<file path="config.mk">
export PLATFORM = asap7
export DESIGN_NAME = coproc_issuer
export DESIGN_NICKNAME = d
export VERILOG_FILES = /design/src/rtl/coproc_pkg.sv /design/src/rtl/coproc_req_fifo.sv /design/src/rtl/coproc_issuer.sv
export SDC_FILE = /design/constraint.sdc
export NUM_CORES = 1
export LEC_CHECK = 0
export BUFFER_PORTS_ARGS = -buffer_cell BUFx2_ASAP7_75t_R
export CORE_ASPECT_RATIO = 0.75
export CORE_UTILIZATION = 57
export CORNER = TC
export DETAILED_ROUTE_END_ITERATION = 7
export PLACE_DENSITY = 0.77
export SLEW_MARGIN = 20
export SYNTH_ARGS = -nofsm -noshare
export SYNTH_HDL_FRONTEND = slang
export SYNTH_HIERARCHICAL = 1
export SYNTH_MINIMUM_KEEP_SIZE = 0
export SYNTH_SLANG_ARGS = --single-unit
</file>
<file path="constraint.sdc">
# times in ps, capacitances in fF
create_clock -name clk -period 510 [get_ports clk]
set_input_delay 51 -clock clk [delete_from_list [all_inputs] [get_ports clk]]
set_output_delay 51 -clock clk [all_outputs]
set_load 2 [all_outputs]
</file>
<file path="src/rtl/coproc_pkg.sv">
// Shared types and field positions for the GCD/LCM coprocessor handshake.
// A request is packed as {op, b, a} so it maps directly onto the low WriteData bits.
package coproc_pkg;

    typedef enum logic {
        GCD = 1'b0,
        LCM = 1'b1
    } op_e;

    localparam int WD_A_LSB    = 0;
    localparam int WD_B_LSB    = 8;
    localparam int WD_OP_BIT   = 16;
    localparam int RD_DONE_BIT = 8;
    localparam int RD_RES_MSB  = 7;

    typedef enum logic [1:0] {
        IDLE,
        ISSUE,
        RELEASE,
        RESP
    } state_e;

    typedef struct packed {
        op_e        op;
        logic [7:0] b;
        logic [7:0] a;
    } req_t;

    function automatic logic [31:0] pack_wd(input req_t r);
        logic [31:0] wd;
        wd                   = '0;
        wd[WD_A_LSB +: 8]    = r.a;
        wd[WD_B_LSB +: 8]    = r.b;
        wd[WD_OP_BIT]        = r.op;
        return wd;
    endfunction

endpackage

</file>
<file path="src/rtl/coproc_req_fifo.sv">
// Show-ahead request FIFO with registered full/empty/dout.
// Pointers carry one extra wrap bit to tell full from empty.
module coproc_req_fifo
    import coproc_pkg::*;
#(
    parameter int DEPTH = 4
) (
    input  logic clk,
    input  logic reset,
    input  logic push,
    input  logic pop,
    input  req_t din,
    output req_t dout,
    output logic full,
    output logic empty
);

    localparam int AW = $clog2(DEPTH);

    req_t          mem [DEPTH];
    logic [AW:0]   wr_ptr;
    logic [AW:0]   rd_ptr;
    logic [AW:0]   wr_ptr_n;
    logic [AW:0]   rd_ptr_n;
    logic          do_push;
    logic          do_pop;

    assign do_push = push && !full;
    assign do_pop  = pop && !empty;

    // NOTE: every always_comb output gets an unconditional default first so no latch is inferred.
    always_comb begin
        wr_ptr_n = wr_ptr;
        rd_ptr_n = rd_ptr;
        if (do_push) wr_ptr_n = wr_ptr + 1'b1;
        if (do_pop)  rd_ptr_n = rd_ptr + 1'b1;
    end

    // NOTE: storage is left unreset; only pointers and flags define validity, which keeps it RAM-mappable.
    always_ff @(posedge clk) begin
        if (do_push) mem[wr_ptr[AW-1:0]] <= din;
    end

    // NOTE: sequential state uses non-blocking assignments so all registers update from pre-edge values.
    always_ff @(posedge clk) begin
        if (reset) begin
            wr_ptr <= '0;
            rd_ptr <= '0;
            full   <= 1'b0;
            empty  <= 1'b1;
            dout   <= '0;
        end else begin
            wr_ptr <= wr_ptr_n;
            rd_ptr <= rd_ptr_n;
            full   <= (wr_ptr_n[AW] != rd_ptr_n[AW]) && (wr_ptr_n[AW-1:0] == rd_ptr_n[AW-1:0]);
            empty  <= (wr_ptr_n == rd_ptr_n);
            // Bypass when the entry being written becomes the new head.
            if (do_push && (wr_ptr[AW-1:0] == rd_ptr_n[AW-1:0])) dout <= din;
            else                                                  dout <= mem[rd_ptr_n[AW-1:0]];
        end
    end

endmodule

</file>
<file path="src/rtl/coproc_issuer.sv">
// Issues queued GCD/LCM requests over the Start/WriteData/ReadData handshake,
// one at a time, and returns results with a timeout error on a valid/ready channel.
module coproc_issuer
    import coproc_pkg::*;
#(
    parameter int DEPTH   = 4,
    parameter int TIMEOUT = 1024
) (
    input  logic        clk,
    input  logic        reset,
    input  logic        req_valid,
    output logic        req_ready,
    input  logic        req_op,
    input  logic [7:0]  req_a,
    input  logic [7:0]  req_b,
    output logic        rsp_valid,
    input  logic        rsp_ready,
    output logic [7:0]  rsp_result,
    output logic        rsp_err,
    output logic        Start,
    output logic [31:0] WriteData,
    input  logic [31:0] ReadData
);

    localparam int            CW       = $clog2(TIMEOUT);
    localparam logic [CW-1:0] CNT_LAST = CW'(TIMEOUT - 1);

    state_e        state;
    logic [CW-1:0] cnt;
    req_t          req_in;
    req_t          fifo_dout;
    logic          fifo_full;
    logic          fifo_empty;
    logic          fifo_pop;
    logic          done;
    logic          cnt_last;
    logic          unused_rd_bits;

    assign req_in         = '{op: op_e'(req_op), b: req_b, a: req_a};
    assign req_ready      = !fifo_full;
    assign fifo_pop       = (state == IDLE) && !fifo_empty;
    assign done           = ReadData[RD_DONE_BIT];
    assign cnt_last       = (cnt == CNT_LAST);
    assign unused_rd_bits = ^ReadData[31:RD_DONE_BIT+1];

    coproc_req_fifo #(.DEPTH(DEPTH)) u_fifo (
        .clk   (clk),
        .reset (reset),
        .push  (req_valid),
        .pop   (fifo_pop),
        .din   (req_in),
        .dout  (fifo_dout),
        .full  (fifo_full),
        .empty (fifo_empty)
    );

    always_ff @(posedge clk) begin
        if (reset) begin
            state      <= IDLE;
            cnt        <= '0;
            Start      <= 1'b0;
            WriteData  <= '0;
            rsp_valid  <= 1'b0;
            rsp_result <= '0;
            rsp_err    <= 1'b0;
        end else begin
            case (state)
                IDLE: begin
                    if (!fifo_empty) begin
                        WriteData <= pack_wd(fifo_dout);
                        Start     <= 1'b1;
                        cnt       <= '0;
                        state     <= ISSUE;
                    end
                end
                ISSUE: begin
                    if (done) begin
                        rsp_result <= ReadData[RD_RES_MSB:0];
                        rsp_err    <= 1'b0;
                        Start      <= 1'b0;
                        cnt        <= '0;
                        state      <= RELEASE;
                    end else if (cnt_last) begin
                        rsp_result <= '0;
                        rsp_err    <= 1'b1;
                        Start      <= 1'b0;
                        cnt        <= '0;
                        state      <= RELEASE;
                    end else begin
                        cnt <= cnt + 1'b1;
                    end
                end
                RELEASE: begin
                    // A done that never clears is also reported as a timeout.
                    if (!done || cnt_last) begin
                        if (done) rsp_err <= 1'b1;
                        rsp_valid <= 1'b1;
                        state     <= RESP;
                    end else begin
                        cnt <= cnt + 1'b1;
                    end
                end
                RESP: begin
                    if (rsp_ready) begin
                        rsp_valid <= 1'b0;
                        state     <= IDLE;
                    end
                end
                default: state <= IDLE;
            endcase
        end
    end

endmodule
</file>
# Word level (Yosys, flattened, before mapping)

Memories as Yosys holds them, arrays and structs flattened. A register that Yosys moved wholly into a read port is not among the register bits.
Cells that the tools add are included.

Equal/unequal tests: 13
Multiplexer cells: 29
Bitwise logic cells: 1
Reduce and logical (&&, ||, !) cells: 21
Add/sub/neg operators: 3

Operator list:

| operator                                                               | count |
|---|---|
| 10-bit 2-to-1 mux                                                      | 4 |
| 10-bit one-hot mux with 3 select lines                                 | 1 |
| 8-bit 2-to-1 mux                                                       | 2 |
| 1-bit 2-to-1 mux                                                       | 11 |
| 10-bit by 1-bit adder with 10-bit output (second input constant)       | 1 |
| 10-bit equality test (second input constant)                           | 1 |
| 2-bit 2-to-1 mux                                                       | 5 |
| 2-bit inequality test (second input constant)                          | 5 |
| 3-bit AND reduction                                                    | 3 |
| 2-bit one-hot mux with 4 select lines                                  | 1 |
| 4-bit AND reduction                                                    | 2 |
| 2-bit nonzero test                                                     | 4 |
| 3-bit by 1-bit adder with 3-bit output (second input constant)         | 2 |
| 3-bit 2-to-1 mux                                                       | 2 |
| 1-bit one-hot mux with 2 select lines                                  | 3 |
| 2-bit equality test (second input constant)                            | 2 |
| 1-bit logical AND                                                      | 4 |
| 2-bit AND reduction                                                    | 2 |
| 3-bit equality test                                                    | 1 |
| 1-bit logical NOT                                                      | 3 |
| 3-bit inequality test (second input constant)                          | 1 |
| 3-bit nonzero test                                                     | 1 |
| 2-bit by 1-bit equality test with 1-bit output (second input constant) | 1 |
| 2-bit equality test                                                    | 1 |
| 4 further kinds                                                        | 4 |

Logic and storage cells: 79
Output and inout bits: 44
Register bits after elaboration: 48
Bits of input ports: 53
Memories: 1
Memory bits (writable): 68

Memory list:

| name       | words | bits a word | read ports | clocked after Yosys merged registers in | wr ports | line                  | RTL |
|---|---|---|---|---|---|---|---|
| u_fifo.mem | 4     | 17          | 1          | 1                                       | 1        | coproc_req_fifo.sv:20 | `req_t mem [DEPTH];` |

# Longest topological paths before layout

Gate-level depths: netlist of run 1.

Depth in word-level cells: 6
Gate-level depth with buffers: 12
Depth with buffers taken out: 8

# Hierarchy

Netlist of run 1, hierarchy kept.

Modules (own cells, without submodules):

| module          | cells each | seq. area each (µm²) | instances | area an instance (µm²) |
|---|---|---|---|---|
| coproc_req_fifo | 481        | 27.119               | 1         | 63.846 |
| coproc_issuer   | 234        | 11.664               | 1         | 29.495 |

# Least setup slack after synthesis of run 1

No wires, ideal clock.

Path type: reg-to-reg
Start: reg u_fifo.empty
End: reg, netlist name u_fifo/dout[8]
Path buffers: 4
Stages on the path, launching flop included: 13
Arrival: 379.1 ps
Slack: 110.2 ps
Period minus slack after synthesis: 399.8 ps
Data required time: 489.2 ps
Library setup time: 20.8 ps
Cells stage by stage: DFFHQNx1 > INVx1 > BUFx2 > OR2x2 > INVx1 > BUFx2 > NAND2x2 > XOR2x2 > XNOR2x1 > OR3x1 > BUFx6f > BUFx12f > AOI221x1

Longest elaborated chain between the ends: 4

Ends and longest elaborated chain:

| element                  | line                  | RTL |
|---|---|---|
| start: declaration       | coproc_req_fifo.sv:15 | `output logic empty` |
| start signal: assignment | coproc_req_fifo.sv:56 | `empty <= (wr_ptr_n == rd_ptr_n);` |
| 1-bit logical NOT        | coproc_issuer.sv:41   | `assign fifo_pop = (state == IDLE) && !fifo_empty;` |
| 1-bit logical AND        | coproc_issuer.sv:41   |  |
| net fifo_pop             | coproc_issuer.sv:34   | `logic fifo_pop;` |
| 1-bit logical AND        | coproc_req_fifo.sv:29 | `assign do_pop = pop && !empty;` |
| 3-bit 2-to-1 mux         | coproc_req_fifo.sv:36 | `if (do_pop) rd_ptr_n = rd_ptr + 1'b1;` |

The timed path passes the listed nets, and every way through them passes these cells.
A chain may end at the register's enable or synchronous reset.

# Final worst setup path of run 1

Start: reg state[0]
End: reg, netlist name u_fifo/dout[6]

Longest elaborated chain between the ends: 4

Ends and longest elaborated chain:

| element                  | line                  | RTL |
|---|---|---|
| start: declaration       | coproc_issuer.sv:28   | `state_e state;` |
| start signal: assignment | coproc_issuer.sv:59   | `state <= IDLE;` |
| start signal: assignment | coproc_issuer.sv:73   | `state <= ISSUE;` |
| start signal: assignment | coproc_issuer.sv:82   | `state <= RELEASE;` |
| 2-bit logical NOT        | coproc_issuer.sv:41   |  |
| 1-bit logical AND        | coproc_issuer.sv:41   |  |
| 1-bit logical AND        | coproc_req_fifo.sv:29 |  |
| 3-bit 2-to-1 mux         | coproc_req_fifo.sv:36 |  |

Every way passes these cells.

==> run metrics, run 1 <==
status finished clean; Worst Clk Skew 12.6 ps; Max H-tree Level 4; Initial DRC Count 182; Hold Crit Depth 4; max-cap viol count 0; crit-path max FO 19; Hold Slack 3.53 ps; DR vias 5988; CTS Buffer Depth 2; commonest non-fill, non-tap cell in the layout DFFHQNx1; clock-pin slew on the worst setup and hold paths 15 ps; Gate Count Post-Synth 715; fraction of registers with async set/reset 0%; TritonCTS clock tree built; ANT cells 0; sw power 0.336 mW; post-DR wirelength/cell 1.89 um; final count of hold timing violations 0; actual slew at the worst max-slew pin 177 ps; final setup violating endpoints 0; PortBufs 58; drt total wl 1640 um; critical path endpoint category flop; fin. max-slew vios 0; sequential share of the synthesized area 41.5%; Pint 0.847 mW; number of global-route vias before repair 5643; HP Class input pin to flop; global-route wire length before repair 2650 um; # rows 40; Die ar. 219 um^2; VDD IR max 0.00502 V; flops & latches, synth 133; most frequent cells in the layout 133 x DFFHQNx1, 131 x AO21x1, 94 x NOR2x1; ratio of cells with drive above 1 in the final layout 31.5%; first-pass iteration count of the detailed router 4; DRC viols 0; Clock Sink Count 133; clock buffer count from CTS 17; Nets 829; Setup TNS Final 0 ps; CP arrival 528 ps; combinational fraction of design power 29.7%; GRT Util Overall 9.38%; Yosys warnings 33; clk root buf BUFx4; largest net degree at the start of global routing 36; worst-case reg-to-reg path depth 8; Final ANT Viol Nets 0; P_leak 86.4 nW; grt ovf 0; Layout area overhead 10.6%; Post-Layout Inst Area 103 um^2; cell area after synthesis 93.3 um^2; unrepaired setup endpoints after global routing no; clock group share of total power 26.7%; vias per inst 6.90; gp weighted congestion 0.555; Skew-Pair Late Insertion Delay 89 ps; switch share 28.4%; PwrDens 11500 nW/um^2; Chip Width 16.8 um; Worst EP required 575 ps; IO Count 97; crit path kind flop to flop; Final HPWL DP 1110 um; average instance area after synthesis 0.131 um^2; final worst slack 47.3 ps; initial core utilization 58.6%; Rel. slew slack 44.6%; power share of the sequential group 43.6%; post-synthesis cell type count 37; period utilisation layout 90.7%; area of the core 159 um^2; critical path startpoint category flop; placed cell areas 96.7 um^2; FMAX 2.16 GHz; DIE HEIGHT 13.1 um; post-route minimum period 463 ps; predominant post-synthesis flop cell DFFHQNx1; post-place setup slack 65.4 ps
-- cell type report --
type / instances / area, um^2
fillers: 792 / 56.0
clock inverters: 6 / 0.437
inverters: 65 / 2.89
clock buffers: 25 / 4.75
tie cells: 15 / 0.656
repair buffers: 88 / 6.58
well taps: 80 / 2.33
multi-input cells: 456 / 46.8
flip-flops and latches: 133 / 38.8
-- flip-flops by register name, indices dropped and copies added, names as in the netlist --
register / count
u_fifo/mem: 68
WriteData: 17
u_fifo/dout: 17
cnt: 10
rsp_result: 8
u_fifo/rd_ptr: 3
u_fifo/wr_ptr: 3
state: 2
Start: 1
rsp_err: 1
rsp_valid: 1
u_fifo/empty: 1
u_fifo/full: 1
-- cells by family after synthesis --
kind of cell    count (synthesis)  synth area share (%)
compound gates                204                  23.7
other cells                     1                0.0469
simple gates                  235                  23.5
buf+inv                       125                  8.23
xor+xnor                       17                  2.95
flops                         133                  41.5
-- power groups by stage --
stage,clock network (mW),logic [mW],registers [mW]
2_1_floorplan,0,0.319,0.515
3_3_place_gp,0,0.343,0.523
3_5_place_dp,0,0.348,0.525
4_1_cts,0.318,0.352,0.516
5_1_grt,0.329,0.369,0.520
6_report,0.316,0.351,0.516
-- worst paths after layout --
path | start | endpoint | slack, ps
max reg2reg | state[0]$_SDFFE_PP0P_ | u_fifo/dout[6]$_SDFF_PP0_ | 47
min | ReadData[0] | rsp_result[0]$_SDFFE_PP0P_ | 4
max | state[0]$_SDFFE_PP0P_ | u_fifo/dout[6]$_SDFF_PP0_ | 47
min reg2reg | cnt[6]$_SDFFE_PP0P_ | cnt[6]$_SDFFE_PP0P_ | 63
-- timing repair --
action,in CTS,in global routing
endpoints found under the hold margin,68,2
setup buffers,0,0
resized for setup,0,0
hold buffers,17,2
-- metrics by stage --
step	utilization (%)	cells	total power [mW]
floorplan	-	729	0.834
global placement	60.7	818	0.866
detailed placement	60.7	818	0.873
CTS	64.8	866	1.19
global route	64.9	868	1.22
finish	64.9	868	1.18
-- per-layer routing --
metal,vias up,wire length [um],global-route usage (%)
M3,301,739,17.9
M1,2477,-,-
M2,3153,702,22.4
M5,0,54,2.77
M7,-,0,0
M6,0,0,0
M4,57,144,3.00
-- Yosys cell counts, types with 2 or more instances --
cell      instances  area, um^2
AOI211x1          2       0.350
AND2x4            8        1.17
BUFx3             3       0.262
AND2x2           55        4.81
AOI21x1           2       0.233
XNOR2x2          12        1.92
AOI221x1         18        3.67
NOR2x2           10        1.46
OR3x1            25        2.19
XNOR2x1           2       0.350
AO221x1           5       0.729
NAND2x1          14        1.22
BUFx6f            2       0.292
OA211x2          17        1.98
BUFx2            53        3.86
AND3x1           15        1.31
DFFHQNx1        133        38.8
OA21x2           14        1.43
AO21x1          131        11.5
AND4x1            5       0.510
AO22x1           12        1.57
OA31x2            2       0.437
INVx1            64        2.80
XOR2x2            3       0.481
OR2x2             3       0.262
NOR2x1           94        8.22
-- worst max-delay path, stage by stage (launching register included) --
cell and delay, ps:
DFFHQNx1 87, NAND2x1 33, OR2x2 27, INVx1 16, NAND2x2 28, XOR2x2 62
XNOR2x1 38, OR3x1 90, AOI221x1 48
(Power assumes the default switching activity.)
==> run 2: changes to the inputs <==
- CTS_BUF_LIST: unset -> BUFx2_ASAP7_75t_R BUFx4_ASAP7_75t_R BUFx8_ASAP7_75t_R
==> run 2 against run 1 <==
Power decreased by 6.2%. Via count increased by 0.53%. Flip-flop and latch count unchanged. Core utilization decreased by 0.89 points. Global-route usage about the same. Non-clock buffer count decreased by 3. Sequential share of layout area increased by 0.52 points. Wire length about the same. First-iteration DRC count decreased by 14%. Largest power group unchanged.
==> run metrics, run 2 (synthesized netlist as in run 1, its figures left out) <==
status finished clean; final core area utilization 64.0% (-0.89 points); global-route wire length before repair 2640 um (-0.38%); Clock Sink Count 133 (unchanged); most frequent cells in the layout 133 x DFFHQNx1, 131 x AO21x1, 94 x NOR2x1; Rel. slew slack 44.1% (-0.51 points); Final ANT Viol Nets 0 (unchanged); Nets 826 (-0.36%); Hold Slack 5.23 ps (+1.71 ps); unrepaired setup endpoints after global routing no; first-pass iteration count of the detailed router 3 (-1); Chip Width 16.8 um (unchanged); drt total wl 1640 um (about the same); M4 usage 3.15% (+0.14 points); post-route minimum period 458 ps (-4.29 ps); Initial DRC Count 156 (-14%); critical path endpoint category flop; clock-pin slew on the worst setup and hold paths 16 ps (about the same); Worst EP required 574 ps (-2 ps); DRC viols 0 (unchanged); Skew-Pair Late Insertion Delay 78 ps (-10 ps); # rows 40 (unchanged); largest net degree at the start of global routing 36 (unchanged); CTS Buffer Depth 2 (unchanged); max-cap viol count 0 (unchanged); post-DR wirelength/cell 1.90 um (+0.29%); P_leak 83.8 nW (-3.0%); initial core utilization 58.6% (unchanged); Layout area overhead 9.11%; period utilisation layout 89.9% (-0.84 points); critical path startpoint category flop; post-cts resize count 0 (unchanged); gp weighted congestion 0.555 (unchanged); ratio of cells with drive above 1 in the final layout 31.2% (-0.26 points); GR M3 Demand/Resource 17.8% (-0.028 points); PwrDens 10900 nW/um^2 (-4.9%); layer with the highest usage M2; commonest non-fill, non-tap cell in the layout DFFHQNx1; Setup TNS Final 0 ps (unchanged); Register Area 38.8 um^2 (unchanged); HP Class input pin to flop; ANT cells 0 (unchanged); actual slew at the worst max-slew pin 179 ps (+1.62 ps); Final HPWL DP 1110 um (unchanged); fin. max-slew vios 0 (unchanged); vias per inst 6.96 (+0.88%); Post-Layout Inst Area 102 um^2 (-1.4%); grt M2 use 22.2% (-0.12 points); TritonCTS clock tree built; grt ovf 0 (unchanged); crit path kind flop to flop; FMAX 2.18 GHz (+0.94%); DIE HEIGHT 13.1 um (unchanged); Worst Clk Skew 4.17 ps (-8.47 ps); GRT Util Overall 9.35% (-0.038 points); Max H-tree Level 4 (unchanged); Layout Cells excl Fill 865 (-0.35%); PortBufs 58 (unchanged); final count of hold timing violations 0 (unchanged); area occupied by multi-input gates 46.8 um^2 (unchanged); Die ar. 219 um^2 (unchanged); Fillers 805 (+1.6%); max reg flops 68 (unchanged); number of global-route vias before repair 5592 (-0.90%); IO Count 97 (unchanged); final setup violating endpoints 0 (unchanged); DR vias 6020 (+0.53%); placed cell areas 96.7 um^2 (unchanged); area of the core 159 um^2 (unchanged); clock buffer count from CTS 17 (unchanged); Inst Count DP 818 (unchanged); crit-path max FO 19 (unchanged); VDD IR max 0.00452 V (-9.9%); clk root buf BUFx4; CP arrival 522 ps (-6 ps)
[run 2: cell types whose count changed in the layout (fill, tap and decap cells not counted), sizes merged]
cell and delta:
INV +4, BUF -7
[run 2: report_power, final]
group          switching (mW)  total (mW)  internal, mW  leakage (nW)
Sequential             0.0591       0.515         0.456          30.1
Combinational           0.156       0.351         0.195          48.6
Clock                   0.116       0.243         0.128          5.10
Total                   0.331        1.11         0.779          83.8
[run 2: what timing repair did]
action                                 CTS  global route
endpoints found under the hold margin   20            27
hold buffers                             8             8
setup buffers                            0             0
setup endpoints to repair                0             0
[run 2: worst max-delay path, stage by stage (launching register included)]
cell and delay [ps]:
DFFHQNx1 87, NAND2x1 34, OR2x2 28, INVx1 17, NAND2x2 28, XOR2x2 61, XNOR2x1 38, OR3x1 91
AOI221x1 50
[run 2: per-stage QoR]
step | power (mW) | setup WS, ps
6_report | 1.11 | 51.6
5_1_grt | 1.14 | 37.4
4_1_cts | 1.11 | 56.5
3_5_place_dp | 0.873 | 65.4
3_3_place_gp | 0.866 | 76.6
2_1_floorplan | 0.834 | 110
[run 2: layer usage]
layer	up-vias	share of wire [%]	wire length, um
M6	0	0	0
M1	2471	-	-
M5	0	3.0	49
M2	3180	43	704
M4	55	8.6	141
M3	314	45	743
M7	-	0	0
[run 2: worst paths after layout]
kind / start / end / slack (ps) / depth (start not counted)
min reg2reg: cnt[6]$_SDFFE_PP0P_ / cnt[6]$_SDFFE_PP0P_ / 64 / 1
max: state[0]$_SDFFE_PP0P_ / u_fifo/dout[8]$_SDFF_PP0_ / 52 / 8
max reg2reg: state[0]$_SDFFE_PP0P_ / u_fifo/dout[8]$_SDFF_PP0_ / 52 / 8
min: req_a[2] / u_fifo/mem[2][2]$_DFFE_PP_ / 5 / 2
[run 2: layout make-up]
cell class | count | area share (%)
Multi-Input combinational cell | 456 | 46.0
Sequential cell | 133 | 38.1
Timing Repair Buffer | 85 | 6.24
Clock buffer | 21 | 3.24
Inverter | 65 | 2.83
Tap cell | 80 | 2.29
Clock inverter | 10 | 0.687
Tie cell | 15 | 0.644
==> run 3: changes to the inputs <==
- ABC_AREA: unset -> 1
==> run 3 against run 2 <==
Design area is 7.7% higher. Highest routed layer unchanged. Critical path type unchanged. First-iteration DRC count is 64% lower. Non-clock buffer count is 1 lower. Global-route usage is 0.18 points higher. Worst setup slack better by 25 ps. Sequential share of layout area is 2.7 points lower. Core utilization is 0.89 points lower. Maximum frequency is 5.8% higher. Register-to-register slack better by 25 ps. Combinational power is 36% higher.
==> run metrics, run 3 <==
post-synth top area share 38.4% (-3.2 points); flops & latches, synth 133 (unchanged); FMAX 2.31 GHz (+5.8%); M2 Wirelength 771 um (+9.5%); sequential share of the synthesized area 38.4% (-3.2 points); PortBufs 58 (unchanged); GRT Util Overall 9.52% (+0.18 points); P_leak 91.1 nW (+8.7%); predominant post-synthesis flop cell DFFHQNx1; reg-to-reg endpoint u_fifo/dout[6]$_SDFF_PP0_; post-synthesis cell type count 26 (-30%); most frequent cells in the layout 133 x DFFHQNx1, 112 x NAND2x1, 86 x OA21x2; DIE HEIGHT 13.5 um (+3.4%); PwrDens 11700 nW/um^2 (+7.2%); placed cell areas 105 um^2 (+8.3%); Max H-tree Level 4 (unchanged); combinational fraction of design power 37.3% (+5.7 points); Hold Buf Count CTS 0 (-8); Layout Cells excl Fill 929 (+7.4%); grt ovf 0 (unchanged); Worst EP required 569 ps (-5 ps); Skew-Pair Late Insertion Delay 79 ps (about the same); crit-path max FO 20 (+1); unrepaired setup endpoints after global routing no; DRC viols 0 (unchanged); HP Class input pin to flop; Final ANT Viol Nets 0 (unchanged); Synth top cells by count 133 x DFFHQNx1, 112 x NAND2x1, 86 x OA21x2; post-DR wirelength/cell 1.89 um (-0.19%); sw power 0.460 mW (+39%); power share of the sequential group 43.0% (-3.4 points); worst setup path start u_fifo/empty$_SDFF_PP1_; Setup crit end u_fifo/dout[6]$_SDFF_PP0_; worst-case reg-to-reg path depth 10 (+2); Final HPWL DP 1200 um (+8.9%); Worst Clk Skew 5.96 ps (+1.79 ps); DR vias 6328 (+5.1%); VDD IR max 0.00504 V (+12%); M3 WL 801 um (+7.8%); Rel. slew slack 45.1% (+1.1 points); critical path endpoint category flop; commonest non-fill, non-tap cell in the layout DFFHQNx1; largest net degree at the start of global routing 37 (+2.8%); final setup violating endpoints 0 (unchanged); max-cap viol count 0 (unchanged); area occupied by multi-input gates 54.0 um^2 (+15%); Inst Count DP 885 (+8.2%); period utilisation layout 85.0% (-4.9 points); Setup TNS Final 0 ps (unchanged); Fillers 883 (+9.7%); post-route minimum period 433 ps (-25.0 ps); most common cell in the netlist DFFHQNx1; Die ar. 235 um^2 (+7.1%); global-route wire length before repair 2890 um (+9.5%); IO Count 97 (unchanged); final count of hold timing violations 0 (unchanged); Yosys warnings 33 (unchanged); Clock Sink Count 133 (unchanged); clock-pin slew on the worst setup and hold paths 16 ps (about the same); CTS Buffer Depth 2 (unchanged); actual slew at the worst max-slew pin 176 ps (-3.43 ps); initial core utilization 58.1% (-0.54 points); Post-Layout Inst Area 110 um^2 (+7.7%); leading area contributor after synthesis DFFHQNx1; area of the core 174 um^2 (+9.2%); Total Power 1.28 mW (+16%); Chip Width 17.4 um (+3.6%); number of global-route vias before repair 5972 (+6.8%); Post-CTS Setup Repair Bufs 0 (unchanged); vias per inst 6.81 (-2.1%); clock group share of total power 19.6% (-2.3 points); Initial DRC Count 56 (-64%); drt total wl 1760 um (+7.2%); clock buffer count from CTS 17 (unchanged); Critical R2R Launch u_fifo/empty$_SDFF_PP1_; cell area after synthesis 101 um^2 (+8.2%); largest cells by area after synthesis DFFHQNx1 38%, NAND2x1 9.7%, OA21x2 8.7%; first-pass iteration count of the detailed router 4 (+1); Gate Count Post-Synth 777 (+8.7%); clk root buf BUFx4; critical path startpoint category flop; fin. max-slew vios 0 (unchanged); Layout area overhead 8.59%; M4 WL 145 um (+2.8%); switch share 35.9% (+6.1 points); worst reg2reg setup slack 77 ps (+25 ps); max reg flops 68 (unchanged); ratio of cells with drive above 1 in the final layout 29.6% (-1.6 points); crit path kind flop to flop; average instance area after synthesis 0.130 um^2 (-0.40%); post-cts resize count 0 (unchanged); # rows 42 (+5.0%); Register Area 38.8 um^2 (unchanged); ANT cells 0 (unchanged); status finished clean; Pint 0.822 mW (+5.5%); CP arrival 493 ps (-30 ps); fraction of registers with async set/reset 0% (unchanged); TritonCTS clock tree built; gp weighted congestion 0.546 (-1.7%); Nets 885 (+7.1%)
-- run 3: power groups by stage --
stage	registers [mW]	logic (mW)	clock network (mW)
6_report	0.552	0.479	0.252
5_1_grt	0.557	0.504	0.264
4_1_cts	0.552	0.479	0.253
3_5_place_dp	0.563	0.476	0
3_3_place_gp	0.561	0.469	0
2_1_floorplan	0.554	0.434	0
-- run 3: per-stage QoR --
step	hold WS, ps	worst slack, ps	util (%)
after detailed placement	53.1	85.6	60.2
after global placement	52.2	92.2	60.2
after CTS	1.13	79.0	62.6
after global routing	0.121	60.1	63.1
final	4.83	76.6	63.1
after floorplan	50.3	106	-
-- run 3: cell type report --
cell class | instances | area share [%]
clock buffer | 19 | 2.87
clock inverter | 13 | 0.917
inverter | 74 | 3.00
multi-input combinational | 507 | 49.2
sequential | 133 | 35.4
tap | 84 | 2.23
tie | 15 | 0.598
timing repair buffer | 84 | 5.82
-- run 3: metal layers --
| metal | global-route usage, % | up-vias | part of all wire [%] |
|---|---|---|---|
| M7 | 0 | - | 0 |
| M6 | 0 | 0 | 0 |
| M5 | 2.49 | 0 | 2.3 |
| M4 | 2.87 | 42 | 8.2 |
| M3 | 18.1 | 286 | 46 |
| M2 | 23.1 | 3413 | 44 |
| M1 | - | 2587 | - |
-- run 3: worst min path at each step --
stage / startpoint / to / cells after the start
finish: req_b[7] / u_fifo/mem[3][15]$_DFFE_PP_ / 2
global route: req_b[7] / u_fifo/mem[3][15]$_DFFE_PP_ / 2
CTS: req_a[4] / u_fifo/mem[3][4]$_DFFE_PP_ / 2
detailed placement: cnt[9]$_SDFFE_PP0P_ / cnt[9]$_SDFFE_PP0P_ / 1
global placement: cnt[9]$_SDFFE_PP0P_ / cnt[9]$_SDFFE_PP0P_ / 1
floorplan: cnt[9]$_SDFFE_PP0P_ / cnt[9]$_SDFFE_PP0P_ / 1
-- run 3: logic make-up (layout without fill, tap and decap cells) --
kind of cell | after synthesis | count (layout) | share of synthesized area (%)
and+or+nand+nor | 262 | 262 | 26.6
AOI/OAI and AO/OA | 230 | 230 | 24.4
buffers and inverters | 136 | 190 | 8.14
DFF | 133 | 133 | 38.4
xor gates and xnor gates | 15 | 15 | 2.38
other | 1 | 15 | 0.0433
-- run 3: worst max-delay path: stages, from the launching register on --
cell and delay, ps:
DFFHQNx1 81, INVx3 20, INVx1 10, AND3x1 35, NAND3x2 79, NOR2x2 34, NOR2x2 65, OAI21x1 29
NAND2x1 21, NAND2x1 13, AOI21x1 19
